This design was run with modified .lib files in place of the original ASAP7 PDK's. Gate delays, capacitances and power were changed (see the excerpt below), so these are not the results of the original ASAP7. The PDK's .lef, .gds and wire RC files are unchanged.

`config.mk`:
```
export PLATFORM = asap7
export DESIGN_NAME = ahb_lite_master_flat
export DESIGN_NICKNAME = d
export VERILOG_FILES = /design/src/rtl/ahb_lite_pkg.sv /design/src/rtl/ahb_lite_master_if.sv /design/src/rtl/ahb_lane_mux.sv /design/src/rtl/ahb_lite_master.sv /design/src/flat_wrapper.sv
export SDC_FILE = /design/constraint.sdc
export NUM_CORES = 1
export LEC_CHECK = 0
export ABC_AREA = 1
export BC_NLDM_LIB_FILES = /design/modified/asap7sc7p5t_AO_RVT_FF_nldm_211120.lib /design/modified/asap7sc7p5t_INVBUF_RVT_FF_nldm_220122.lib /design/modified/asap7sc7p5t_OA_RVT_FF_nldm_211120.lib /design/modified/asap7sc7p5t_SIMPLE_RVT_FF_nldm_211120.lib /design/modified/asap7sc7p5t_SEQ_RVT_FF_nldm_220123.lib
export BUFFER_PORTS_ARGS = -buffer_cell BUFx2_ASAP7_75t_R
export CAP_MARGIN = 20
export CORE_UTILIZATION = 49
export CORNER = BC
export DETAILED_ROUTE_END_ITERATION = 6
export PLACE_DENSITY = 0.88
export SKIP_CTS_REPAIR_TIMING = 1
export SYNTH_ARGS = -nofsm -noshare
export SYNTH_HDL_FRONTEND = slang
export SYNTH_SLANG_ARGS = --single-unit
```
`constraint.sdc`:
```
# times in ps, capacitances in fF
create_clock -name HCLK -period 130 [get_ports HCLK]
set_clock_uncertainty 20 [all_clocks]
set_input_delay 6.5 -clock HCLK [delete_from_list [all_inputs] [get_ports HCLK]]
set_output_delay 6.5 -clock HCLK [all_outputs]
set_load 0.5 [all_outputs]
```
`src/rtl/ahb_lite_pkg.sv`:
```
// Shared AHB-Lite encodings plus the local command encodings used by the
// command-stream master and the lane mux.
//   - HTRANS / HSIZE / HBURST / HRESP constants
//   - cmd_size_e : command size field (3 = illegal)
//   - slot_t     : one pipeline slot (address or data phase)
//   - cmd_is_bad : local alignment / size rejection
package ahb_lite_pkg;

  localparam logic [1:0] HTRANS_IDLE   = 2'b00;
  localparam logic [1:0] HTRANS_NONSEQ = 2'b10;

  localparam logic [2:0] HSIZE_BYTE    = 3'b000;
  localparam logic [2:0] HSIZE_HALF    = 3'b001;
  localparam logic [2:0] HSIZE_WORD    = 3'b010;

  localparam logic [2:0] HBURST_SINGLE = 3'b000;

  localparam logic       HRESP_OKAY    = 1'b0;
  localparam logic       HRESP_ERROR   = 1'b1;

  typedef enum logic [1:0] {
    CMD_BYTE    = 2'd0,
    CMD_HALF    = 2'd1,
    CMD_WORD    = 2'd2,
    CMD_ILLEGAL = 2'd3
  } cmd_size_e;

  // Everything a transfer needs after it leaves the address phase; the full
  // address only lives in the address slot, the data slot keeps the low bits.
  typedef struct packed {
    logic        valid;
    logic        bad;     // rejected locally, never put on the bus
    logic        cancel;  // dropped after an earlier bus error
    logic        write;
    cmd_size_e   size;
    logic [1:0]  lane;
    logic [31:0] wdata;
  } slot_t;

  function automatic logic cmd_is_bad(input cmd_size_e size, input logic [1:0] lo);
    case (size)
      CMD_BYTE: return 1'b0;
      CMD_HALF: return lo[0];
      CMD_WORD: return |lo;
      default:  return 1'b1;
    endcase
  endfunction

endpackage

```
`src/rtl/ahb_lite_master_if.sv`:
```
// Command/response stream plus AHB-Lite bus signals of ahb_lite_master.
//   modport master : the initiator (drives cmd_ready, rsp_*, H* address/data)
//   modport slave  : the environment (drives cmd_*, HRDATA/HREADY/HRESP)
interface ahb_lite_master_if #(
  parameter int ADDR_W = 32
);
  logic              cmd_valid;
  logic              cmd_ready;
  logic              cmd_write;
  logic [1:0]        cmd_size;
  logic [ADDR_W-1:0] cmd_addr;
  logic [31:0]       cmd_wdata;

  logic              rsp_valid;
  logic [31:0]       rsp_rdata;
  logic              rsp_error;

  logic [ADDR_W-1:0] HADDR;
  logic [1:0]        HTRANS;
  logic              HWRITE;
  logic [2:0]        HSIZE;
  logic [2:0]        HBURST;
  logic [3:0]        HPROT;
  logic              HMASTLOCK;
  logic [31:0]       HWDATA;
  logic [31:0]       HRDATA;
  logic              HREADY;
  logic              HRESP;

  modport master (
    input  cmd_valid, cmd_write, cmd_size, cmd_addr, cmd_wdata,
    output cmd_ready,
    output rsp_valid, rsp_rdata, rsp_error,
    output HADDR, HTRANS, HWRITE, HSIZE, HBURST, HPROT, HMASTLOCK, HWDATA,
    input  HRDATA, HREADY, HRESP
  );

  modport slave (
    output cmd_valid, cmd_write, cmd_size, cmd_addr, cmd_wdata,
    input  cmd_ready,
    input  rsp_valid, rsp_rdata, rsp_error,
    input  HADDR, HTRANS, HWRITE, HSIZE, HBURST, HPROT, HMASTLOCK, HWDATA,
    output HRDATA, HREADY, HRESP
  );
endinterface

```
`src/rtl/ahb_lane_mux.sv`:
```
// Byte-lane steering for a 32-bit AHB data bus.
//   size   : cmd size (byte/half/word; illegal passes through as word)
//   lane   : address bits [1:0]
//   wdata  : right-aligned write data -> hwdata replicated on every lane
//   hrdata : raw bus read data        -> rdata right-aligned, zero-extended
module ahb_lane_mux
  import ahb_lite_pkg::*;
(
  input  cmd_size_e   size,
  input  logic [1:0]  lane,
  input  logic [31:0] wdata,
  input  logic [31:0] hrdata,
  output logic [31:0] hwdata,
  output logic [31:0] rdata
);
  always_comb begin
    hwdata = wdata;
    rdata  = hrdata;
    case (size)
      CMD_BYTE: begin
        hwdata = {4{wdata[7:0]}};
        case (lane)
          2'd0:    rdata = {24'd0, hrdata[7:0]};
          2'd1:    rdata = {24'd0, hrdata[15:8]};
          2'd2:    rdata = {24'd0, hrdata[23:16]};
          default: rdata = {24'd0, hrdata[31:24]};
        endcase
      end
      CMD_HALF: begin
        hwdata = {2{wdata[15:0]}};
        rdata  = lane[1] ? {16'd0, hrdata[31:16]} : {16'd0, hrdata[15:0]};
      end
      default: ;
    endcase
  end
endmodule

```
`src/rtl/ahb_lite_master.sv`:
```
// Single-master AHB-Lite initiator: turns a valid/ready command stream into
// pipelined SINGLE transfers, one response pulse per accepted command.
//   HCLK, HRESET : clock, synchronous active-high reset
//   bus          : ahb_lite_master_if.master (cmd_*, rsp_*, AHB-Lite signals)
// Params: ADDR_W (address width), HPROT_VAL (constant HPROT).
// Build option: AHB_MASTER_ERR_CANCEL_EN - on the first ERROR cycle the
// pending address-phase command is cancelled (no bus access, error response).
module ahb_lite_master
  import ahb_lite_pkg::*;
#(
  parameter int         ADDR_W    = 32,
  parameter logic [3:0] HPROT_VAL = 4'b0011
) (
  input  logic              HCLK,
  input  logic              HRESET,
  ahb_lite_master_if.master bus
);
  slot_t             a_q, d_q, cmd_slot;
  logic [ADDR_W-1:0] a_addr_q;
  logic              d_err_q;
  logic              rsp_valid_q, rsp_error_q;
  logic [31:0]       rsp_rdata_q;
  logic              accept, a_issue, d_fail, hresp_err;
  logic [31:0]       hwdata_rep, rdata_ext;

  assign hresp_err = (bus.HRESP == HRESP_ERROR);

`ifdef AHB_MASTER_ERR_CANCEL_EN
  // Hold the stream off for both error cycles so nothing new slips in
  // behind the transfer being cancelled.
  assign bus.cmd_ready = (~a_q.valid | bus.HREADY) & ~hresp_err;
`else
  assign bus.cmd_ready = ~a_q.valid | bus.HREADY;
`endif
  assign accept = bus.cmd_valid & bus.cmd_ready;

  always_comb begin
    cmd_slot        = '0;
    cmd_slot.valid  = 1'b1;
    cmd_slot.size   = cmd_size_e'(bus.cmd_size);
    cmd_slot.bad    = cmd_is_bad(cmd_size_e'(bus.cmd_size), bus.cmd_addr[1:0]);
    cmd_slot.write  = bus.cmd_write;
    cmd_slot.lane   = bus.cmd_addr[1:0];
    cmd_slot.wdata  = bus.cmd_wdata;
  end

  ahb_lane_mux u_lane (
    .size   (d_q.size),
    .lane   (d_q.lane),
    .wdata  (d_q.wdata),
    .hrdata (bus.HRDATA),
    .hwdata (hwdata_rep),
    .rdata  (rdata_ext)
  );

  // Rejected/cancelled slots never touched the bus; HRESP is only ever
  // non-OKAY for a real transfer, so ORing it in unconditionally is safe.
  assign d_fail = d_q.bad | d_q.cancel | d_err_q | hresp_err;

  always_ff @(posedge HCLK) begin
    if (HRESET) begin
      a_q         <= '0;
      d_q         <= '0;
      a_addr_q    <= '0;
      d_err_q     <= 1'b0;
      rsp_valid_q <= 1'b0;
      rsp_error_q <= 1'b0;
      rsp_rdata_q <= '0;
    end else begin
      rsp_valid_q <= 1'b0;
      if (bus.HREADY) begin
        if (d_q.valid) begin
          rsp_valid_q <= 1'b1;
          rsp_error_q <= d_fail;
          rsp_rdata_q <= (d_fail | d_q.write) ? '0 : rdata_ext;
        end
        d_q     <= a_q;
        d_err_q <= 1'b0;
        if (accept) begin
          a_q      <= cmd_slot;
          a_addr_q <= bus.cmd_addr;
        end else begin
          a_q.valid <= 1'b0;
        end
      end else begin
        // First cycle of a two-cycle ERROR response.
        if (d_q.valid && hresp_err) d_err_q <= 1'b1;
`ifdef AHB_MASTER_ERR_CANCEL_EN
        if (a_q.valid && hresp_err) a_q.cancel <= 1'b1;
`endif
        // Only reachable with A empty: a command may enter during a stall.
        if (accept) begin
          a_q      <= cmd_slot;
          a_addr_q <= bus.cmd_addr;
        end
      end
    end
  end

  assign a_issue       = a_q.valid & ~a_q.bad & ~a_q.cancel;
  assign bus.HTRANS    = a_issue ? HTRANS_NONSEQ : HTRANS_IDLE;
  assign bus.HADDR     = a_addr_q;
  assign bus.HWRITE    = a_q.write;
  assign bus.HSIZE     = {1'b0, a_q.size};
  assign bus.HBURST    = HBURST_SINGLE;
  assign bus.HPROT     = HPROT_VAL;
  assign bus.HMASTLOCK = 1'b0;
  assign bus.HWDATA    = d_q.valid ? hwdata_rep : '0;

  assign bus.rsp_valid = rsp_valid_q;
  assign bus.rsp_error = rsp_error_q;
  assign bus.rsp_rdata = rsp_rdata_q;
endmodule

```
`src/flat_wrapper.sv`:
```
// flat-port wrapper written by rule: the top's interface ports become plain ports
module ahb_lite_master_flat import ahb_lite_pkg::*;
#(
  parameter int         ADDR_W    = 32,
  parameter logic [3:0] HPROT_VAL = 4'b0011
)
  (HCLK, HRESET, bus_cmd_valid, bus_cmd_write, bus_cmd_size, bus_cmd_addr, bus_cmd_wdata, bus_cmd_ready, bus_rsp_valid, bus_rsp_rdata, bus_rsp_error, bus_HADDR, bus_HTRANS, bus_HWRITE, bus_HSIZE, bus_HBURST, bus_HPROT, bus_HMASTLOCK, bus_HWDATA, bus_HRDATA, bus_HREADY, bus_HRESP);
  ahb_lite_master_if #(.ADDR_W(ADDR_W)) bus_i ();
  input  logic HCLK;
  input  logic HRESET;
  input wire logic [$bits(bus_i.cmd_valid)-1:0] bus_cmd_valid;
  input wire logic [$bits(bus_i.cmd_write)-1:0] bus_cmd_write;
  input wire logic [$bits(bus_i.cmd_size)-1:0] bus_cmd_size;
  input wire logic [$bits(bus_i.cmd_addr)-1:0] bus_cmd_addr;
  input wire logic [$bits(bus_i.cmd_wdata)-1:0] bus_cmd_wdata;
  output wire logic [$bits(bus_i.cmd_ready)-1:0] bus_cmd_ready;
  output wire logic [$bits(bus_i.rsp_valid)-1:0] bus_rsp_valid;
  output wire logic [$bits(bus_i.rsp_rdata)-1:0] bus_rsp_rdata;
  output wire logic [$bits(bus_i.rsp_error)-1:0] bus_rsp_error;
  output wire logic [$bits(bus_i.HADDR)-1:0] bus_HADDR;
  output wire logic [$bits(bus_i.HTRANS)-1:0] bus_HTRANS;
  output wire logic [$bits(bus_i.HWRITE)-1:0] bus_HWRITE;
  output wire logic [$bits(bus_i.HSIZE)-1:0] bus_HSIZE;
  output wire logic [$bits(bus_i.HBURST)-1:0] bus_HBURST;
  output wire logic [$bits(bus_i.HPROT)-1:0] bus_HPROT;
  output wire logic [$bits(bus_i.HMASTLOCK)-1:0] bus_HMASTLOCK;
  output wire logic [$bits(bus_i.HWDATA)-1:0] bus_HWDATA;
  input wire logic [$bits(bus_i.HRDATA)-1:0] bus_HRDATA;
  input wire logic [$bits(bus_i.HREADY)-1:0] bus_HREADY;
  input wire logic [$bits(bus_i.HRESP)-1:0] bus_HRESP;
  assign bus_i.cmd_valid = bus_cmd_valid;
  assign bus_i.cmd_write = bus_cmd_write;
  assign bus_i.cmd_size = bus_cmd_size;
  assign bus_i.cmd_addr = bus_cmd_addr;
  assign bus_i.cmd_wdata = bus_cmd_wdata;
  assign bus_cmd_ready = bus_i.cmd_ready;
  assign bus_rsp_valid = bus_i.rsp_valid;
  assign bus_rsp_rdata = bus_i.rsp_rdata;
  assign bus_rsp_error = bus_i.rsp_error;
  assign bus_HADDR = bus_i.HADDR;
  assign bus_HTRANS = bus_i.HTRANS;
  assign bus_HWRITE = bus_i.HWRITE;
  assign bus_HSIZE = bus_i.HSIZE;
  assign bus_HBURST = bus_i.HBURST;
  assign bus_HPROT = bus_i.HPROT;
  assign bus_HMASTLOCK = bus_i.HMASTLOCK;
  assign bus_HWDATA = bus_i.HWDATA;
  assign bus_i.HRDATA = bus_HRDATA;
  assign bus_i.HREADY = bus_HREADY;
  assign bus_i.HRESP = bus_HRESP;
  ahb_lite_master #(.ADDR_W(ADDR_W), .HPROT_VAL(HPROT_VAL)) u_core (.HCLK(HCLK), .HRESET(HRESET), .bus(bus_i));
endmodule
```
`asap7_excerpts/config.mk`:
```
# Excerpt of asap7/config.mk
# A value set with ?= is a default, which the design's own settings replace.
export DONT_USE_CELLS          = *x1p*_ASAP7* *xp*_ASAP7*
export DONT_USE_CELLS          += SDF* ICG*
export IO_PLACER_H             ?= M4
export IO_PLACER_V             ?= M5
export MIN_ROUTING_LAYER       ?= M2
export MIN_CLK_ROUTING_LAYER   ?= M4
export MAX_ROUTING_LAYER       ?= M7
```
`asap7_excerpts/tech.lef`:
```
# Excerpt of asap7/lef/asap7_tech_1x_201209.lef
LAYER M2
  TYPE ROUTING ;
  DIRECTION HORIZONTAL ;
  WIDTH 0.018 ;
  PITCH 0.045 0.036 ;
END M2
LAYER M3
  TYPE ROUTING ;
  DIRECTION VERTICAL ;
  PITCH 0.036 ;
  WIDTH 0.018 ;
END M3
LAYER M4
  TYPE ROUTING ;
  DIRECTION HORIZONTAL ;
  PITCH 0.048 ;
  WIDTH 0.024 ;
END M4
LAYER M5
  TYPE ROUTING ;
  DIRECTION VERTICAL ;
  PITCH 0.048 ;
  WIDTH 0.024 ;
END M5
LAYER M6
  TYPE ROUTING ;
  DIRECTION HORIZONTAL ;
  PITCH 0.064 ;
  WIDTH 0.032 ;
END M6
LAYER M7
  TYPE ROUTING ;
  DIRECTION VERTICAL ;
  PITCH 0.064 ;
  WIDTH 0.032 ;
  TYPE ROUTING ;
  DIRECTION VERTICAL ;
END M7
# Excerpt of asap7/lef/asap7sc7p5t_28_R_1x_220121a.lef
SITE asap7sc7p5t
  CLASS CORE ;
  SIZE 0.054 BY 0.270 ;
END asap7sc7p5t
```
`asap7_excerpts/setRC.tcl`:
```
# Excerpt of asap7/setRC.tcl
# Resistance in kohm and capacitance in fF, per um of wire. Final timing uses extracted values instead.
set_layer_rc -layer M2 -resistance 4.62311E-02 -capacitance 1.84542E-01
set_layer_rc -layer M3 -resistance 3.63251E-02 -capacitance 1.53955E-01
set_layer_rc -layer M4 -resistance 2.03083E-02 -capacitance 1.89434E-01
set_layer_rc -layer M5 -resistance 1.93005E-02 -capacitance 1.71593E-01
set_layer_rc -layer M6 -resistance 1.18619E-02 -capacitance 1.76146E-01
set_layer_rc -layer M7 -resistance 1.25311E-02 -capacitance 1.47030E-01
set_wire_rc -signal -resistance 3.23151E-02 -capacitance 1.73323E-01
set_wire_rc -clock -resistance 5.13971E-02 -capacitance 1.44549E-01
```
`asap7_excerpts/modified/cells.lib`:
```
/* modified .lib: these are not the original PDK's values */
/* An excerpt, not the whole library; the values are the modified ones that the flow read. Cells:
   for some kinds of gate, the type with the most total area after synthesis (run 1). Some cells of
   the worst setup path after synthesis (run 1) are included. Some of that path's arcs have their
   delay table, with only the index points near the path's slews and loads. Further tables are
   examples, with their first few index points only. Units and nominal conditions, the same in each
   file, are given once. Everything else is left out. */
/* /design/modified/asap7sc7p5t_AO_RVT_FF_nldm_211120.lib (modified) */
library (asap7sc7p5t_AO_RVT_FF_nldm_211120) {
  delay_model : table_lookup;
  capacitive_load_unit (1,ff);
  leakage_power_unit : "1pW";
  time_unit : "1ps";
  voltage_unit : "1V";
  input_threshold_pct_fall : 50;
  input_threshold_pct_rise : 50;
  nom_voltage : 0.77;
  output_threshold_pct_fall : 50;
  output_threshold_pct_rise : 50;
  slew_lower_threshold_pct_fall : 10;
  slew_lower_threshold_pct_rise : 10;
  slew_upper_threshold_pct_fall : 90;
  slew_upper_threshold_pct_rise : 90;
  lu_table_template (delay_template_7x7_x1) {
    variable_1 : input_net_transition;
    variable_2 : total_output_net_capacitance;
  }
  power_lut_template (power_template_7x7_x1) {
    variable_1 : input_transition_time;
    variable_2 : total_output_net_capacitance;
  }
  cell (AOI21x1_ASAP7_75t_R) {
    area : 0.11664;
    leakage_power () {
      value : 95.3353;
    }
    pin (Y) {
      direction : output;
      function : "(!A1 * !B) + (!A2 * !B)";
      timing () {
        related_pin : "A2";
        timing_sense : negative_unate;
        timing_type : combinational;
        cell_rise (delay_template_7x7_x1) {
          index_1 ("5, 10, 20");
          index_2 ("0.36, 0.72");
          values ( \
            "6.35428, 7.27291", \
            "7.45493, 8.42444", \
            "9.01913, 10.1611" \
          );
        }
      }
      internal_power () {
        related_pin : "B";
        when : "(!A1 * !A2)";
        rise_power (power_template_7x7_x1) {
          index_1 ("5, 10");
          index_2 ("0.36, 0.72, 1.44");
          values ( \
            "0.451472, 0.458119, 0.465027", \
            "0.443874, 0.447562, 0.454067" \
          );
        }
      }
    }
    pin (A1) {
      direction : input;
      capacitance : 0.843057;
    }
    pin (A2) {
      direction : input;
      capacitance : 0.741044;
    }
    pin (B) {
      direction : input;
      capacitance : 0.844302;
    }
  }
}
/* /design/modified/asap7sc7p5t_INVBUF_RVT_FF_nldm_220122.lib (modified) */
library (asap7sc7p5t_INVBUF_RVT_FF_nldm_211120) {
  lu_table_template (delay_template_7x7_x1) {
    variable_1 : input_net_transition;
    variable_2 : total_output_net_capacitance;
  }
  cell (BUFx2_ASAP7_75t_R) {
    area : 0.0729;
    leakage_power () {
      value : 107.853;
    }
    pin (Y) {
      direction : output;
      function : "A";
      timing () {
        related_pin : "A";
        timing_sense : positive_unate;
        timing_type : combinational;
        cell_rise (delay_template_7x7_x1) {
          index_1 ("5, 10");
          index_2 ("5.76, 11.52");
          values ( \
            "11.7406, 16.4742", \
            "12.6792, 17.4119" \
          );
        }
      }
    }
    pin (A) {
      direction : input;
      capacitance : 0.461634;
    }
  }
  cell (INVx1_ASAP7_75t_R) {
    area : 0.04374;
    leakage_power () {
      value : 47.2935;
    }
    pin (Y) {
      direction : output;
      function : "!A";
      timing () {
        related_pin : "A";
        timing_sense : negative_unate;
        timing_type : combinational;
        cell_rise (delay_template_7x7_x1) {
          index_1 ("5, 10, 20");
          index_2 ("0.72, 1.44, 2.88");
          values ( \
            "5.09658, 7.03448, 10.8292", \
            "6.54694, 8.68469, 12.4623", \
            "8.59948, 11.4391, 15.9136" \
          );
        }
      }
    }
    pin (A) {
      direction : input;
      capacitance : 0.533298;
    }
  }
}
/* /design/modified/asap7sc7p5t_OA_RVT_FF_nldm_211120.lib (modified) */
library (asap7sc7p5t_OA_RVT_FF_nldm_211120) {
  lu_table_template (delay_template_7x7_x1) {
    variable_1 : input_net_transition;
    variable_2 : total_output_net_capacitance;
  }
  cell (OAI21x1_ASAP7_75t_R) {
    area : 0.11664;
    leakage_power () {
      value : 117.215;
    }
    pin (Y) {
      direction : output;
      function : "(!A1 * !A2) + (!B)";
      timing () {
        related_pin : "A1";
        timing_sense : negative_unate;
        timing_type : combinational;
        cell_rise (delay_template_7x7_x1) {
          index_1 ("5, 10");
          index_2 ("0.72, 1.44, 2.88");
          values ( \
            "8.23403, 10.3032, 14.3068", \
            "9.85988, 11.8966, 15.9124" \
          );
        }
      }
    }
    pin (A1) {
      direction : input;
      capacitance : 1.16486;
    }
    pin (A2) {
      direction : input;
      capacitance : 1.01418;
    }
    pin (B) {
      direction : input;
      capacitance : 1.29616;
    }
  }
}
/* /design/modified/asap7sc7p5t_SIMPLE_RVT_FF_nldm_211120.lib (modified) */
library (asap7sc7p5t_SIMPLE_RVT_FF_nldm_250407) {
  lu_table_template (delay_template_7x7) {
    variable_1 : input_net_transition;
    variable_2 : total_output_net_capacitance;
  }
  power_lut_template (power_template_7x7) {
    variable_1 : input_transition_time;
    variable_2 : total_output_net_capacitance;
  }
  cell (AND2x2_ASAP7_75t_R) {
    area : 0.08748;
    cell_leakage_power : 96.8729;
    leakage_power () {
      value : 96.8729;
    }
    pin (Y) {
      direction : output;
      function : "(A * B)";
      timing () {
        related_pin : "A";
        timing_sense : positive_unate;
        timing_type : combinational;
        cell_rise (delay_template_7x7) {
          index_1 ("5, 10");
          index_2 ("1.44, 2.88");
          values ( \
            "12.4608, 14.5945", \
            "13.2926, 15.4242" \
          );
        }
      }
    }
    pin (A) {
      direction : input;
      capacitance : 0.378903;
    }
    pin (B) {
      direction : input;
      capacitance : 0.386597;
    }
  }
  cell (NAND2x1_ASAP7_75t_R) {
    area : 0.08748;
    cell_leakage_power : 89.0878;
    leakage_power () {
      value : 89.0878;
    }
    pin (Y) {
      direction : output;
      function : "(!A) + (!B)";
      internal_power () {
        related_pin : "B";
        rise_power (power_template_7x7) {
          index_1 ("5, 10, 20");
          index_2 ("0.72, 1.44");
          values ( \
            "0.388488, 0.424743", \
            "0.354324, 0.385779", \
            "0.342246, 0.361063" \
          );
        }
      }
    }
    pin (A) {
      direction : input;
      capacitance : 0.744496;
    }
    pin (B) {
      direction : input;
      capacitance : 0.745579;
    }
  }
  cell (NAND3x1_ASAP7_75t_R) {
    area : 0.16038;
    pin (Y) {
      direction : output;
      function : "(!A) + (!B) + (!C)";
      timing () {
        related_pin : "B";
        timing_sense : negative_unate;
        timing_type : combinational;
        cell_fall (delay_template_7x7) {
          index_1 ("10, 20");
          index_2 ("0.72, 1.44");
          values ( \
            "5.54443, 6.75551", \
            "6.43703, 7.8411" \
          );
        }
      }
    }
    pin (A) {
      direction : input;
      capacitance : 0.980269;
    }
    pin (B) {
      direction : input;
      capacitance : 0.953552;
    }
    pin (C) {
      direction : input;
      capacitance : 0.920053;
    }
  }
  cell (NOR2x1_ASAP7_75t_R) {
    area : 0.08748;
    cell_leakage_power : 57.3411;
    leakage_power () {
      value : 57.3411;
    }
    pin (Y) {
      direction : output;
      function : "(!A * !B)";
      timing () {
        related_pin : "A";
        timing_sense : negative_unate;
        timing_type : combinational;
        cell_rise (delay_template_7x7) {
          index_1 ("5, 10, 20");
          index_2 ("0.72, 1.44");
          values ( \
            "7.34494, 9.38989", \
            "8.66425, 10.7745", \
            "10.3639, 12.8799" \
          );
        }
      }
    }
    pin (A) {
      direction : input;
      capacitance : 1.03497;
    }
    pin (B) {
      direction : input;
      capacitance : 1.04898;
    }
  }
  cell (TIEHIx1_ASAP7_75t_R) {
    area : 0.04374;
    cell_leakage_power : 1.48754;
    leakage_power () {
      value : 1.48754;
    }
    pin (H) {
      direction : output;
      function : "1";
    }
  }
}
/* /design/modified/asap7sc7p5t_SEQ_RVT_FF_nldm_220123.lib (modified) */
library (asap7sc7p5t_SEQ_RVT_FF_nldm_220123) {
  lu_table_template (delay_template_7x7) {
    variable_1 : input_net_transition;
    variable_2 : total_output_net_capacitance;
  }
  power_lut_template (passive_power_template_7x1) {
    variable_1 : input_transition_time;
  }
  cell (DFFHQNx1_ASAP7_75t_R) {
    area : 0.2916;
    leakage_power () {
      value : 149.191;
    }
    pin (QN) {
      direction : output;
      function : "IQN";
      timing () {
        related_pin : "CLK";
        timing_sense : non_unate;
        timing_type : rising_edge;
        cell_fall (delay_template_7x7) {
          index_1 ("5, 10");
          index_2 ("0.72, 1.44, 2.88, 5.76");
          values ( \
            "32.221, 35.789, 41.5655, 50.4255", \
            "33.746, 37.3171, 43.095, 51.954" \
          );
        }
      }
    }
    pin (CLK) {
      direction : input;
      capacitance : 0.50113;
      internal_power () {
        when : "(!D * !QN)";
        fall_power (passive_power_template_7x1) {
          index_1 ("5, 10");
          values ( \
            "0.678842, 0.673363" \
          );
        }
      }
    }
    pin (D) {
      direction : input;
      capacitance : 0.596496;
    }
    ff (IQN,IQNN) {
      clocked_on : "CLK";
      next_state : "!D";
    }
  }
}
```
The following results are with the modified .lib, not the original.
=== Word-level counts from Yosys, hierarchy flattened ===
Index checks and enable logic that the tools add are counted.

* Equal/unequal tests: 5
* Mux-type cells: 13
* Bitwise operators: 12
* Reductions and logical operators: 9

{| class="wikitable"
|+ Operator list
! operator !! number
|-
| 32-bit case mux with 2 select lines || 2
|-
| 40-bit two-way mux || 2
|-
| 32-bit two-way mux || 2
|-
| 39-bit two-way mux || 1
|-
| 8-bit case mux with 3 select lines || 1
|-
| 16-bit two-way mux || 1
|-
| 2-bit by 1-bit equality test with 1-bit output, second input constant || 3
|-
| 2-bit zero test || 3
|-
| 2-bit OR reduction || 3
|-
| 1-bit bitwise OR || 5
|-
| 2-bit equality test, second input constant || 2
|-
| 1-bit inverter || 4
|-
| 1-bit bitwise AND || 3
|-
| 1-bit case mux with 3 select lines || 1
|-
| 1-bit two-way mux || 2
|-
| 2-bit two-way mux || 1
|-
| 2-bit AND reduction || 1
|-
| 2-bit nonzero test || 1
|-
| 1-bit logical AND || 1
|}

* Bits in registers: 147
* Output and inout port bits: 113
* Word-level logic and storage cells: 58

=== Logic depth before layout (Yosys ltp) ===
Gate-level depths: netlist (run 1).

* Depth after elaboration: 5
* Gate-level depth with buffers: 8
* Mapped depth without buffers: 8

=== Hierarchy ===
From an unflattened synthesis (run 1), not the netlist that was laid out.

* Cell total of the unflattened synthesis: 1170
* Area, all modules: 127.706 sq um

{| class="wikitable"
|+ Modules (own cells, without submodules)
! module !! instances !! cells an instance !! area an instance (sq um) !! seq. area each (sq um)
|-
| ahb_lite_master || 1 || 884 || 103.474 || 41.699
|-
| ahb_lane_mux || 1 || 286 || 24.232 || 0.000
|}

=== Least setup slack after synthesis (run 1) ===
Ideal clock, no wire load.

* Kind: reg2reg
* From: reg u_core.d_q[39] (netlist bit)
* To: reg u_core.rsp_rdata_q[31], in the netlist u_core.bus.rsp_rdata[31]
* Library setup time: 15.4 ps
* Arrival time: 110.9 ps
* Setup slack: -16.3 ps
* Cell stages (with the launch flop): 9
* Path buffers: 1
* Clock period less this slack: 146.3 ps
* Cell sequence: DFFHQNx1 -> INVx2 -> NAND2x2 -> INVx2 -> NAND2x1 -> INVx1 -> BUFx2 -> NAND3x1 -> AOI21x1

* Word-level cells in the longest chain between the ends: 1

{| class="wikitable"
|+ RTL lines
! what !! RTL line !! text
|-
| start, declared || ahb_lite_master.sv:18 || <nowiki>slot_t a_q, d_q, cmd_slot;</nowiki>
|-
| start signal, assigned || ahb_lite_master.sv:77 || <nowiki>d_q <= a_q;</nowiki>
|-
| 2-bit AND reduction (no source line) || - ||
|-
| end signal, assigned || ahb_lite_master.sv:75 || <nowiki>rsp_rdata_q <= (d_fail | d_q.write) ? '0 : rdata_ext;</nowiki>
|-
| end, declared || ahb_lite_master.sv:22 || <nowiki>logic [31:0] rsp_rdata_q;</nowiki>
|}

Every way passes these cells.
A chain may end at the register's enable or synchronous reset.

=== Final worst setup path (run 1) ===
* From: reg u_core.d_q[3] (netlist bit)
* To: out bus_HWDATA[27]

* Word-level cells in the longest chain between the ends: 2

{| class="wikitable"
|+ RTL lines
! what !! RTL line !! text
|-
| 32-bit case mux with 2 select lines || ahb_lane_mux.sv:19 || <nowiki>case (size)</nowiki>
|-
| 32-bit two-way mux || ahb_lite_master.sv:108 || <nowiki>assign bus.HWDATA = d_q.valid ? hwdata_rep : '0;</nowiki>
|-
| end, declared || flat_wrapper.sv:27 || <nowiki>output wire logic [$bits(bus_i.HWDATA)-1:0] bus_HWDATA;</nowiki>
|}

Every way passes these cells.

=== The excerpt's cells in the synthesized netlist (run 1) ===
{| class="wikitable"
|+ Cells by type
! library cell !! number !! area (sq um)
|-
| DFFHQNx1 || 143 || 41.699
|-
| AOI21x1 || 130 || 15.163
|-
| NAND2x1 || 143 || 12.510
|-
| OAI21x1 || 70 || 8.165
|-
| INVx1 || 162 || 7.086
|-
| BUFx2 || 94 || 6.853
|-
| NAND3x1 || 31 || 4.972
|-
| NOR2x1 || 14 || 1.225
|-
| AND2x2 || 10 || 0.875
|-
| TIEHIx1 || 1 || 0.044
|-
| types not in the excerpt (12) || 82 || 9.302
|-
| all cells || 880 || 107.892
|}

=== Worst setup path after synthesis (run 1), arc by arc ===
Ideal clock, no wire load.

* Kind: reg2reg
* Launch clock arrival: 0.0 ps

{| class="wikitable"
|+ Arcs
! library cell !! pins !! edges !! slew at the input (ps) !! output load (fF) !! arc delay (ps) !! arrival at the output (ps)
|-
| DFFHQNx1 || CLK -> QN || rise -> fall || 0.0 || 1.95 || 36.3 || 36.3
|-
| INVx2 || A -> Y || fall -> rise || 20.0 || 5.42 || 15.1 || 51.5
|-
| NAND2x2 || B -> Y || rise -> fall || 19.9 || 4.38 || 9.1 || 60.5
|-
| INVx2 || A -> Y || fall -> rise || 11.9 || 3.61 || 9.9 || 70.5
|-
| NAND2x1 || B -> Y || rise -> fall || 13.2 || 0.53 || 4.6 || 75.1
|-
| INVx1 || A -> Y || fall -> rise || 7.1 || 0.92 || 6.3 || 81.4
|-
| BUFx2 || A -> Y || rise -> rise || 7.9 || 9.54 || 15.4 || 96.7
|-
| NAND3x1 || B -> Y || rise -> fall || 18.9 || 0.74 || 6.4 || 103.1
|-
| AOI21x1 || A2 -> Y || fall -> rise || 8.6 || 0.60 || 7.8 || 110.9
|}

* Arrival time: 110.9 ps
* Data required time: 94.6 ps
* Setup slack: -16.3 ps

The following results are with the modified .lib, not the original.
==> impl_results.md, run 1 <==
- Post-synthesis compound-gate area fraction: ~28%
- Placed cell count: approximately 1200
- GRT busiest layer: M2
- Post-synthesis adder-cell area fraction: 0%
- Mapped Area: around 110 sq um
- Share of layout cells above drive strength 1: between 50% and 60%
- Hold Crit Class: primary input to flip-flop
- CP Max Fanout: 3
- GRT M3 Usage: between 15 and 20%
- Initial core utilization: between 50 and 60%
- Largest net degree at the start of global routing: 39
- Final hold violation count: 93
- Clock Pin Slew Worst Setup and Hold Paths: roughly 9.1 ps
- CTS tree: done
- Number of buffers added on ports: 206
- # nets final: between 1500 and 2000
- GR M2 Demand/Resource: between 20% and 30%
- Ys async rst share: 0%
- Register area share after synthesis: about two fifths
- Post-synthesis xor/xnor area fraction: 0%
- Vias: between 9000 and 10000
- Post-synth top area share: 38.6%
- Status: finished with violations
- 1st-iter DRT viols: 100
- Startpoint types: flip-flop
- HPWL after DPL: roughly 1800 um
- VDD IR max: 9.42 mV
- Clock Path Buffers: 2
- Pwr/cell area: about 25000 mW/mm^2
- Largest family of logic cells by synthesized area: compound AO/OA/AOI/OAI gates
- Lkg Pwr: 127 nW
- Die height: ~17 um
- Number of synthesized register bits: about 140
- Combinational Power Share: approximately 22%
- Post-synth cell types: 22
- H-tree depth: 4
- Req. time, crit path: 104 ps
- Clock Power Share: between 30% and 40%
- Slew Limit Headroom: between 80 and 90%
- Post-detailed-routing wire length: between 3000 and 4000 um
- Max Freq: between 5000 and 6000 MHz
- P_sw: between 0.001 and 0.0015 W
- CP Capture Type: output pin
- CTS Buf Count: 17
- Max Slew Vio Count: 0
- # fillers: 785
- Synth-to-layout area growth: 52.3%
- Switching Fraction: 29.0%
- Top Ports: between 200 and 250
- Average cell area after synthesis: roughly 0.12 sq um
- Total grt overflow: 0
- Dominant cell type by area after synthesis: DFFHQNx1
- Clk sinks: approximately 140
- Worst-skew pair later-pin latency: between 30 and 40 ps
- Die width: approximately 17 um
- Most frequent cell after synthesis: INVx1
- Mapped Cells: 880
- Floorplan core area: around 220 sq um
- Vias per cell: ~6.4
- DRT Pass-1 Iters: 4
- Root Driver: BUFx4
- GR Util M4: 5.14%
- Final Critical Period: around 170 ps
- Violated checks: hold timing, setup timing
- Antenna Nets Post-Route: 0
- Warnings from Yosys: 1
- Ys flop type: DFFHQNx1
- Fin crit share: 133%
- RSZ-0062 raised after global routing: yes
- DR WL/cell: between 2 and 2.5 um
- Final worst setup slack: -42.7 ps
- Most frequent cells after synthesis: INVx1, DFFHQNx1, NAND2x1
- Fin Setup TNS: -1994 ps
- Reg power frac: 42.5%
- Critical path class: flip-flop to output pin
- Final setup violating endpoints: between 100 and 150
- Vias in the first global route: 7466
- Sequential standard cell area: 41.7 sq um
- First-pass GRT wire length: ~3600 um
- Post-Layout Cell Count: roughly 1500
- Area of the multi-input gates: about 54 sq um
- Hold_ws: -25.1 ps
- Antenna cells: 0
- Number of max-cap violations: 0
- DRC: 0
- Total GRT Usage: under 10%
- Final GP Congestion: approximately 0.57
- Worst Tran Pin Value: 53.3 ps
- Area share of and/or/nand/nor cells after synthesis: roughly a fifth
- Row count: 54
- Die Footprint: roughly 280 sq um
- Data arrival, critical path: around 150 ps
- Internal power: roughly 0.0029 W
- Main area contributors after synthesis: DFFHQNx1, AOI21x1, NAND2x1
==> cells in the final DEF, fill, tap and decap left out, types with 16 or more instances in the layout <==
cell type	n
AO22x1	39
AOI21x1	130
BUFx10	16
BUFx12f	20
BUFx2	437
BUFx3	85
BUFx6f	50
DFFHQNx1	143
INVx1	157
NAND2x1	114
NAND2x2	33
NAND3x1	26
OAI21x1	70
==> layout make-up <==
type	count	area share (%)
Multi-Input combinational cell	462	32.6
Tap cell	108	1.92
Clock buffer	17	2.05
Sequential cell	143	25.4
Tie cell	10	0.266
Timing Repair inverter	1	0.0887
Clock inverter	14	1.09
Timing Repair Buffer	596	31.8
Inverter	170	4.77
==> registers in the layout, summed over array words and instances (netlist names) <==
name	flops
u_core.d_q	39
u_core.a_q	35
u_core.bus.rsp_rdata	32
u_core.bus.HADDR	31
u_core.bus.HSIZE	2
u_core.bus.HWRITE	1
u_core.bus.rsp_error	1
u_core.bus.rsp_valid	1
u_core.d_err_q	1
==> through the flow <==
step / cell area [sq um] / total power [W] / util, % / hold slack [ps] / setup slack [ps]
global route: 164 / 0.00411 / 76.2 / -26.0 / -47.0
CTS: 132 / 0.00370 / 61.2 / -39.9 / -42.9
global placement: 127 / 0.00231 / 58.8 / -3.75 / -7.87
floorplan: 110 / 0.00215 / - / -12.2 / -11.4
finish: 164 / 0.00403 / 76.2 / -25.1 / -42.7
detailed placement: 127 / 0.00231 / 58.8 / -3.52 / -8.21
==> final timing paths <==
check | startpoint | slack [ps] | to | depth (start not counted)
worst max register to register | u_core.d_q[35]$_SDFFE_PP0P_ | -24 | u_core.bus.rsp_rdata[7]$_SDFFE_PP0P_ | 11
worst max-delay path | u_core.d_q[3]$_SDFFE_PP0P_ | -43 | bus_HWDATA[27] | 6
worst min register to register | u_core.bus.HADDR[18]$_SDFFE_PP0P_ | 14 | u_core.bus.HADDR[18]$_SDFFE_PP0P_ | 1
worst min-delay path | bus_cmd_wdata[27] | -25 | u_core.a_q[27]$_SDFFE_PP0P_ | 5
==> power by group through the flow <==
| stage | logic, W | registers [W] | clock network (W) |
|---|---|---|---|
| after floorplan | 0.000423 | 0.00173 | 0 |
| after global placement | 0.000569 | 0.00174 | 0 |
| after detailed placement | 0.000576 | 0.00174 | 0 |
| after CTS | 0.000579 | 0.00171 | 0.00141 |
| after global routing | 0.000929 | 0.00171 | 0.00147 |
| final | 0.000897 | 0.00171 | 0.00142 |
==> routing by layer <==
metal | vias to the layer above | wire, um | part of all wire [%]
M3 | 720 | 1720 | 53
M2 | 5107 | 1030 | 32
M7 | - | 0 | 0
M6 | 0 | 0 | 0
M4 | 151 | 364 | 11
M5 | 0 | 132 | 4.1
M1 | 3731 | - | -
==> cells by family after synthesis <==
logic type      Yosys count
compound gates          259
flops                   143
simple gates            203
other cells               2
buf+inv                 273
==> worst max-delay path, cell delays in order (launching register included) <==
cell      delay, ps
DFFHQNx1         44
INVx1            16
NAND2x1          13
OAI21x1          11
OAI21x1          11
INVx1             8
BUFx2             8
Power figures use the tool's default switching activity.
==> run 2: changes to the inputs <==
--- a/config.mk
+++ b/config.mk
@@ -9,10 +9,11 @@
 export BC_NLDM_LIB_FILES = /design/modified/asap7sc7p5t_AO_RVT_FF_nldm_211120.lib /design/modified/asap7sc7p5t_INVBUF_RVT_FF_nldm_220122.lib /design/modified/asap7sc7p5t_OA_RVT_FF_nldm_211120.lib /design/modified/asap7sc7p5t_SIMPLE_RVT_FF_nldm_211120.lib /design/modified/asap7sc7p5t_SEQ_RVT_FF_nldm_220123.lib
 export BUFFER_PORTS_ARGS = -buffer_cell BUFx2_ASAP7_75t_R
 export CAP_MARGIN = 20
-export CORE_UTILIZATION = 49
+export CORE_UTILIZATION = 35
 export CORNER = BC
 export DETAILED_ROUTE_END_ITERATION = 6
-export PLACE_DENSITY = 0.88
+export MAX_ROUTING_LAYER = M5
+export PLACE_DENSITY = 0.7
 export SKIP_CTS_REPAIR_TIMING = 1
 export SYNTH_ARGS = -nofsm -noshare
 export SYNTH_HDL_FRONTEND = slang
The following results are with the modified .lib, not the original.
==> impl_results.md, run 2 (same netlist as run 1, synthesis figures left out) <==
- Final setup violating endpoints: 133 (+1.5%)
- Place WS: -10.2 ps (-1.97 ps)
- Delay-heaviest family, CP: flip-flops
- Total GRT Usage: 10.1% (+0.13 points)
- Crit path max-delay cell type: DFFHQNx1
- Antenna cells: 0 (unchanged)
- Final hold violation count: 94 (+1.1%)
- Pwr/cell area: 24800 mW/mm^2 (+1.1%)
- Top Ports: 217 (unchanged)
- Clk sinks: 143 (unchanged)
- CP Cell Sequence: NAND2x2, INVx4, BUFx6f, NAND2x2, OA21x2, AOI21x1, BUFx3
- Hold Crit Class: primary input to flip-flop
- Final GP Congestion: 0.591 (+3.0%)
- Critical path class: flip-flop to output pin
- Clock Path Buffers: 2 (unchanged)
- DRC: 0 (unchanged)
- Post-detailed-routing wire length: 2990 um (-7.6%)
- Total Power: 0.00419 W (+3.9%)
- Total grt overflow: 0 (unchanged)
- Placed cell count: 1189 (+1.3%)
- Startpoint types: flip-flop
- Lkg Pwr: 133 nW (+4.6%)
- Die width: 19.6 um (+16%)
- Commonest non-fill, non-tap cell in the layout: BUFx2
- Row count: 64 (+19%)
- Die Footprint: 382 sq um (+35%)
- Largest net degree at the start of global routing: 39 (unchanged)
- Initial core utilization: 35.7% (-14 points)
- Largest reg by FF count: u_core.d_q
- CP Max Fanout: 5 (+2)
- Floorplan core area: 302 sq um (+40%)
- 1st-iter DRT viols: 107 (+7.0%)
- Vias per cell: 5.95 (-6.8%)
- Antenna Nets Post-Route: 0 (unchanged)
- Largest register FFs: 39 (unchanged)
- Final Critical Period: 168 ps (-4.85 ps)
- Post-Layout Cell Count: 1548 (+1.8%)
- # fillers: 1347 (+72%)
- Violated checks: hold timing, setup timing
- Most frequent cells in the layout: BUFx2, INVx1, DFFHQNx1
- CTS tree: done
- VDD IR max: 7.35 mV (-22%)
- CP max stage delay: 39 ps (-5 ps)
- First-pass GRT wire length: 3740 um (+3.2%)
- Synth-to-layout area growth: 56.6%
- CTS Buf Count: 17 (unchanged)
- Max Freq: 5960 MHz (+2.9%)
- Max Slew Vio Count: 0 (unchanged)
- DRT Pass-1 Iters: 4 (unchanged)
- Worst-skew pair later-pin latency: 36 ps (+2 ps)
- CP dominant cell by count: NAND2x2
- Final worst setup slack: -37.9 ps (+4.85 ps)
- Status: finished with violations
- Share of layout cells above drive strength 1: 51.3% (+1.0 points)
- Number of buffers added on ports: 206 (unchanged)
- # nets final: 1511 (+0.40%)
- Slew Limit Headroom: 62.0% (-21 points)
- Number of max-cap violations: 0 (unchanged)
- Vias: 9210 (-5.1%)
- Data arrival, critical path: 141 ps (-5 ps)
- Hold_ws: -28.1 ps (-2.97 ps)
- Clock Pin Slew Worst Setup and Hold Paths: 12 ps (+3 ps)
- Req. time, crit path: 104 ps (about the same)
- Worst Tran Pin Value: 121 ps (+68.2 ps)
- RSZ-0062 raised after global routing: yes
- CP Capture Type: output pin
- Worst Path Buf+Inv: 3 (unchanged)
- Fin Setup TNS: -1961 ps (+33.6 ps)
- Die height: 19.6 um (+16%)
- HPWL after DPL: 1900 um (+3.1%)
- R2R setup slack: -23 ps (about the same)
- Vias in the first global route: 7282 (-2.5%)
- H-tree depth: 4 (unchanged)
- DR WL/cell: 1.93 um (-9.2%)
- Root Driver: BUFx4
- Fin crit share: 129% (-3.7 points)
-- run 2: cell types whose count changed in the layout (fill, tap and decap cells not counted), sizes merged --
cell / previous run / this run
BUF: 613 / 620
CKINVDC: 2 / 5
INV: 183 / 180
-- run 2: worst paths after layout --
path,startpoint,to,cells after the start
hold / removal,bus_cmd_addr[9],u_core.bus.HADDR[9]$_SDFFE_PP0P_,5
setup / recovery,u_core.d_q[34]$_SDFFE_PP0P_,bus_HWDATA[26],7
setup reg to reg,u_core.d_q[35]$_SDFFE_PP0P_,u_core.bus.rsp_rdata[14]$_SDFFE_PP0P_,13
hold reg to reg,u_core.a_q[0]$_SDFFE_PP0P_,u_core.a_q[0]$_SDFFE_PP0P_,1
-- run 2: where the power goes --
part           leakage, nW  switching [W]  internal [W]
logic                  103       0.000396      0.000496
clock network         6.64       0.000814      0.000780
registers             23.0      0.0000510       0.00165
total                  133        0.00126       0.00293
-- run 2: worst min-delay path: stages --
cell and delay (ps):
BUFx2 7, BUFx2 7, BUFx2 7, OAI21x1 7, AOI21x1 5
-- run 2: metrics by stage --
| step | utilization, % | instance area (sq um) |
|---|---|---|
| global route | 55.9 | 169 |
| global placement | 41.9 | 127 |
| floorplan | - | 110 |
| detailed placement | 41.9 | 127 |
| CTS | 44.0 | 133 |
| finish | 55.9 | 169 |
-- run 2: per-layer routing --
| layer | vias up | wire length (um) | GRT usage [%] |
|---|---|---|---|
| M1 | 3733 | - | - |
| M2 | 4860 | 1120 | 17.7 |
| M3 | 480 | 1510 | 14.2 |
| M4 | 137 | 228 | 3.73 |
| M5 | 0 | 131 | 2.44 |
| M6 | 0 | 0 | - |
| M7 | - | 0 | - |
-- run 2: final cells by class --
cell class / count / area [sq um] / share of cell area (%)
clock inverter: 15 / 2.97 / 1.76
inverter: 170 / 7.84 / 4.64
timing repair buffer: 603 / 53.7 / 31.8
clock buffer: 17 / 3.37 / 1.99
tie: 10 / 0.437 / 0.259
tap: 128 / 3.73 / 2.21
multi-input combinational: 462 / 55.2 / 32.7
sequential: 143 / 41.7 / 24.7
==> run 3: changes to the inputs <==
--- a/config.mk
+++ b/config.mk
@@ -5,16 +5,17 @@
 export SDC_FILE = /design/constraint.sdc
 export NUM_CORES = 1
 export LEC_CHECK = 0
-export ABC_AREA = 1
 export BC_NLDM_LIB_FILES = /design/modified/asap7sc7p5t_AO_RVT_FF_nldm_211120.lib /design/modified/asap7sc7p5t_INVBUF_RVT_FF_nldm_220122.lib /design/modified/asap7sc7p5t_OA_RVT_FF_nldm_211120.lib /design/modified/asap7sc7p5t_SIMPLE_RVT_FF_nldm_211120.lib /design/modified/asap7sc7p5t_SEQ_RVT_FF_nldm_220123.lib
 export BUFFER_PORTS_ARGS = -buffer_cell BUFx2_ASAP7_75t_R
 export CAP_MARGIN = 20
+export CORE_MARGIN = 1
 export CORE_UTILIZATION = 35
 export CORNER = BC
 export DETAILED_ROUTE_END_ITERATION = 6
 export MAX_ROUTING_LAYER = M5
-export PLACE_DENSITY = 0.7
+export PLACE_DENSITY = 0.71
 export SKIP_CTS_REPAIR_TIMING = 1
+export SLEW_MARGIN = 10
 export SYNTH_ARGS = -nofsm -noshare
 export SYNTH_HDL_FRONTEND = slang
 export SYNTH_SLANG_ARGS = --single-unit
The following results are with the modified .lib, not the original.
==> impl_results.md, run 3 <==
- Floorplan core area: 275 sq um (-9.1%)
- # fillers: 1266 (-6.0%)
- 1st-iter DRT viols: 254 (+140%)
- Ys flop type: DFFHQNx1
- Ys async rst share: 0% (unchanged)
- Most frequent cells in the layout: BUFx2, DFFHQNx1, OA211x2
- Req. time, crit path: 104 ps (about the same)
- Worst Path Buf+Inv: 4 (+1)
- CP dominant cell by count: BUFx3
- Slew Limit Headroom: 67.3% (+5.3 points)
- HPWL after DPL: 1840 um (-2.7%)
- Die Footprint: 351 sq um (-8.3%)
- Vias in the first global route: 7074 (-2.9%)
- Number of max-cap violations: 0 (unchanged)
- Final GP Congestion: 0.613 (+3.7%)
- CTS tree: done
- Largest reg by FF count: u_core.d_q
- Status: finished with violations
- Total Power: 0.00405 W (-3.3%)
- Final hold violation count: 95 (+1.1%)
- Number of synthesized register bits: 143 (unchanged)
- Wl on M2: 1080 um (-3.7%)
- CP Max Fanout: 9 (+4)
- Clock Pin Slew Worst Setup and Hold Paths: 8 ps (-4 ps)
- Vias per cell: 6.52 (+9.5%)
- CP Cell Sequence: BUFx3, BUFx3, NAND2x2, BUFx6f, NAND2x1, OA211x2, BUFx2
- Average cell area after synthesis: 0.127 sq um (+3.3%)
- Dominant cell type by area after synthesis: DFFHQNx1
- H-tree depth: 4 (unchanged)
- Delay-heaviest family, CP: buffers and inverters
- Final setup violating endpoints: 135 (+1.5%)
- WL M3: 1330 um (-12%)
- DRT Pass-1 Iters: 4 (unchanged)
- Total GRT Usage: 10.8% (+0.68 points)
- Critical path class: flip-flop to output pin
- Share of layout cells above drive strength 1: 62.4% (+11 points)
- DR WL/cell: 2.04 um (+5.4%)
- Most frequent cell after synthesis: DFFHQNx1
- Main area contributors after synthesis: DFFHQNx1, OA211x2, NAND2x1
- Post-synth top area share: 42.6% (+3.9 points)
- M4 routed WL: 299 um (+31%)
- Number of buffers added on ports: 206 (unchanged)
- Largest net degree at the start of global routing: 74 (+90%)
- RSZ-0062 raised after global routing: yes
- Hold Crit Class: primary input to flip-flop
- Die width: 18.7 um (-4.2%)
- Commonest non-fill, non-tap cell in the layout: BUFx2
- CP Capture Type: output pin
- Register area share after synthesis: 42.6% (+3.9 points)
- Die height: 18.7 um (-4.2%)
- Mapped Cells: 773 (-12%)
- Place WS: -28.0 ps (-17.8 ps)
- Synth-to-layout area growth: 50.4%
- Max Freq: 5630 MHz (-5.5%)
- Clock Path Buffers: 2 (unchanged)
- Post-detailed-routing wire length: 2830 um (-5.4%)
- Clk sinks: 143 (unchanged)
- Top Ports: 217 (unchanged)
- Row count: 61 (-4.7%)
- Largest register FFs: 39 (unchanged)
- Data arrival, critical path: 151 ps (+10 ps)
- Pwr/cell area: 27500 mW/mm^2 (+11%)
- Vias: 9056 (-1.7%)
- VDD IR max: 12.8 mV (+74%)
- Violated checks: hold timing, setup timing
- Max Slew Vio Count: 0 (unchanged)
- Startpoint types: flip-flop
- CTS Buf Count: 17 (unchanged)
- Most frequent cells after synthesis: DFFHQNx1, OA211x2, INVx1
- Total grt overflow: 0 (unchanged)
- Initial core utilization: 35.6% (-0.046 points)
- Antenna Nets Post-Route: 0 (unchanged)
- Fin crit share: 137% (+7.6 points)
- Final Critical Period: 178 ps (+9.84 ps)
- Mapped Area: 97.9 sq um (-9.2%)
- Final worst setup slack: -47.7 ps (-9.84 ps)
- Warnings from Yosys: 1 (unchanged)
- Post-synth cell types: 32 (+45%)
- Crit path max-delay cell type: DFFHQNx1
- Worst Tran Pin Value: 105 ps (-16.8 ps)
- Worst-skew pair later-pin latency: 34 ps (-3 ps)
- First-pass GRT wire length: 3660 um (-2.1%)
- DRC: 0 (unchanged)
- CP max stage delay: 35 ps (-4 ps)
- Antenna cells: 0 (unchanged)
- Hold_ws: -26.7 ps (+1.35 ps)
- Root Driver: BUFx4
- # nets final: 1360 (-10%)
- Lkg Pwr: 116 nW (-12%)
run 3: cell count changes in the layout (fill, tap and decap cells not counted), sizes merged, moves of 51 or more:
cell / previous run / this run
OA211: 0 / 140
AOI21: 130 / 1
OAI21: 70 / 9
NAND2: 147 / 93
BUF: 620 / 568
INV: 180 / 128
AO21: 10 / 61
run 3: area by class of cell:
class / count / area, sq um / share of cell area, %
clock inverter: 14 / 1.36 / 0.920
sequential: 143 / 41.7 / 28.3
timing repair buffer: 551 / 46.7 / 31.7
clock buffer: 17 / 3.37 / 2.29
tie: 10 / 0.437 / 0.297
tap: 122 / 3.56 / 2.41
inverter: 114 / 5.18 / 3.51
multi-input combinational: 419 / 45.0 / 30.5
run 3: stage by stage:
| stage | TNS, ps | hold slack, ps | util (%) | std cells | area [sq um] |
|---|---|---|---|---|---|
| after detailed placement | -1955 | -3.12 | 42.3 | 1080 | 116 |
| after floorplan | -1835 | -8.06 | - | 781 | 99.6 |
| after CTS | -2774 | -40.1 | 44.0 | 1111 | 121 |
| after global placement | -1861 | -3.25 | 42.3 | 1080 | 116 |
| final | -2994 | -26.7 | 53.6 | 1390 | 147 |
| after global routing | -3327 | -29.4 | 53.6 | 1390 | 147 |
run 3: logic make-up (layout without fill, tap and decap cells):
kind of cell	after synthesis	in the layout	share of synthesized area, %
buffers and inverters	210	696	13.0
AO/OA/AOI/OAI	257	257	29.6
other	2	10	0.0893
AND/OR/NAND/NOR	161	162	14.8
flip-flops	143	143	42.6
run 3: tightest hold or removal path, stage by stage:
cell	delay (ps)
BUFx2	6
BUFx2	7
BUFx2	8
AO21x1	12
run 3: metal layers:
layer / track usage, % / share of wire [%]
M2: 19.9 / 38
M6: - / 0
M4: 3.36 / 11
M5: 2.99 / 4.5
M7: - / 0
M3: 14.5 / 47
run 3: report_power, final:
group	switching (W)	leakage (nW)	internal [W]
combinational	0.000360	88.0	0.000567
clock	0.000702	5.51	0.000710
sequential	0.0000512	22.9	0.00166
total	0.00111	116	0.00294
run 3: path summary, 6_finish.rpt:
kind	from	to	slack [ps]	cells past startpoint
hold reg to reg	u_core.bus.rsp_rdata[10]$_SDFFE_PP0P_	u_core.bus.rsp_rdata[10]$_SDFFE_PP0P_	25	2
setup / recovery	u_core.d_q[34]$_SDFFE_PP0P_	bus_HWDATA[11]	-48	7
setup reg to reg	u_core.d_q[34]$_SDFFE_PP0P_	u_core.bus.rsp_rdata[6]$_SDFFE_PP0P_	-29	8
hold / removal	bus_HRDATA[21]	u_core.bus.rsp_rdata[21]$_SDFFE_PP0P_	-27	4
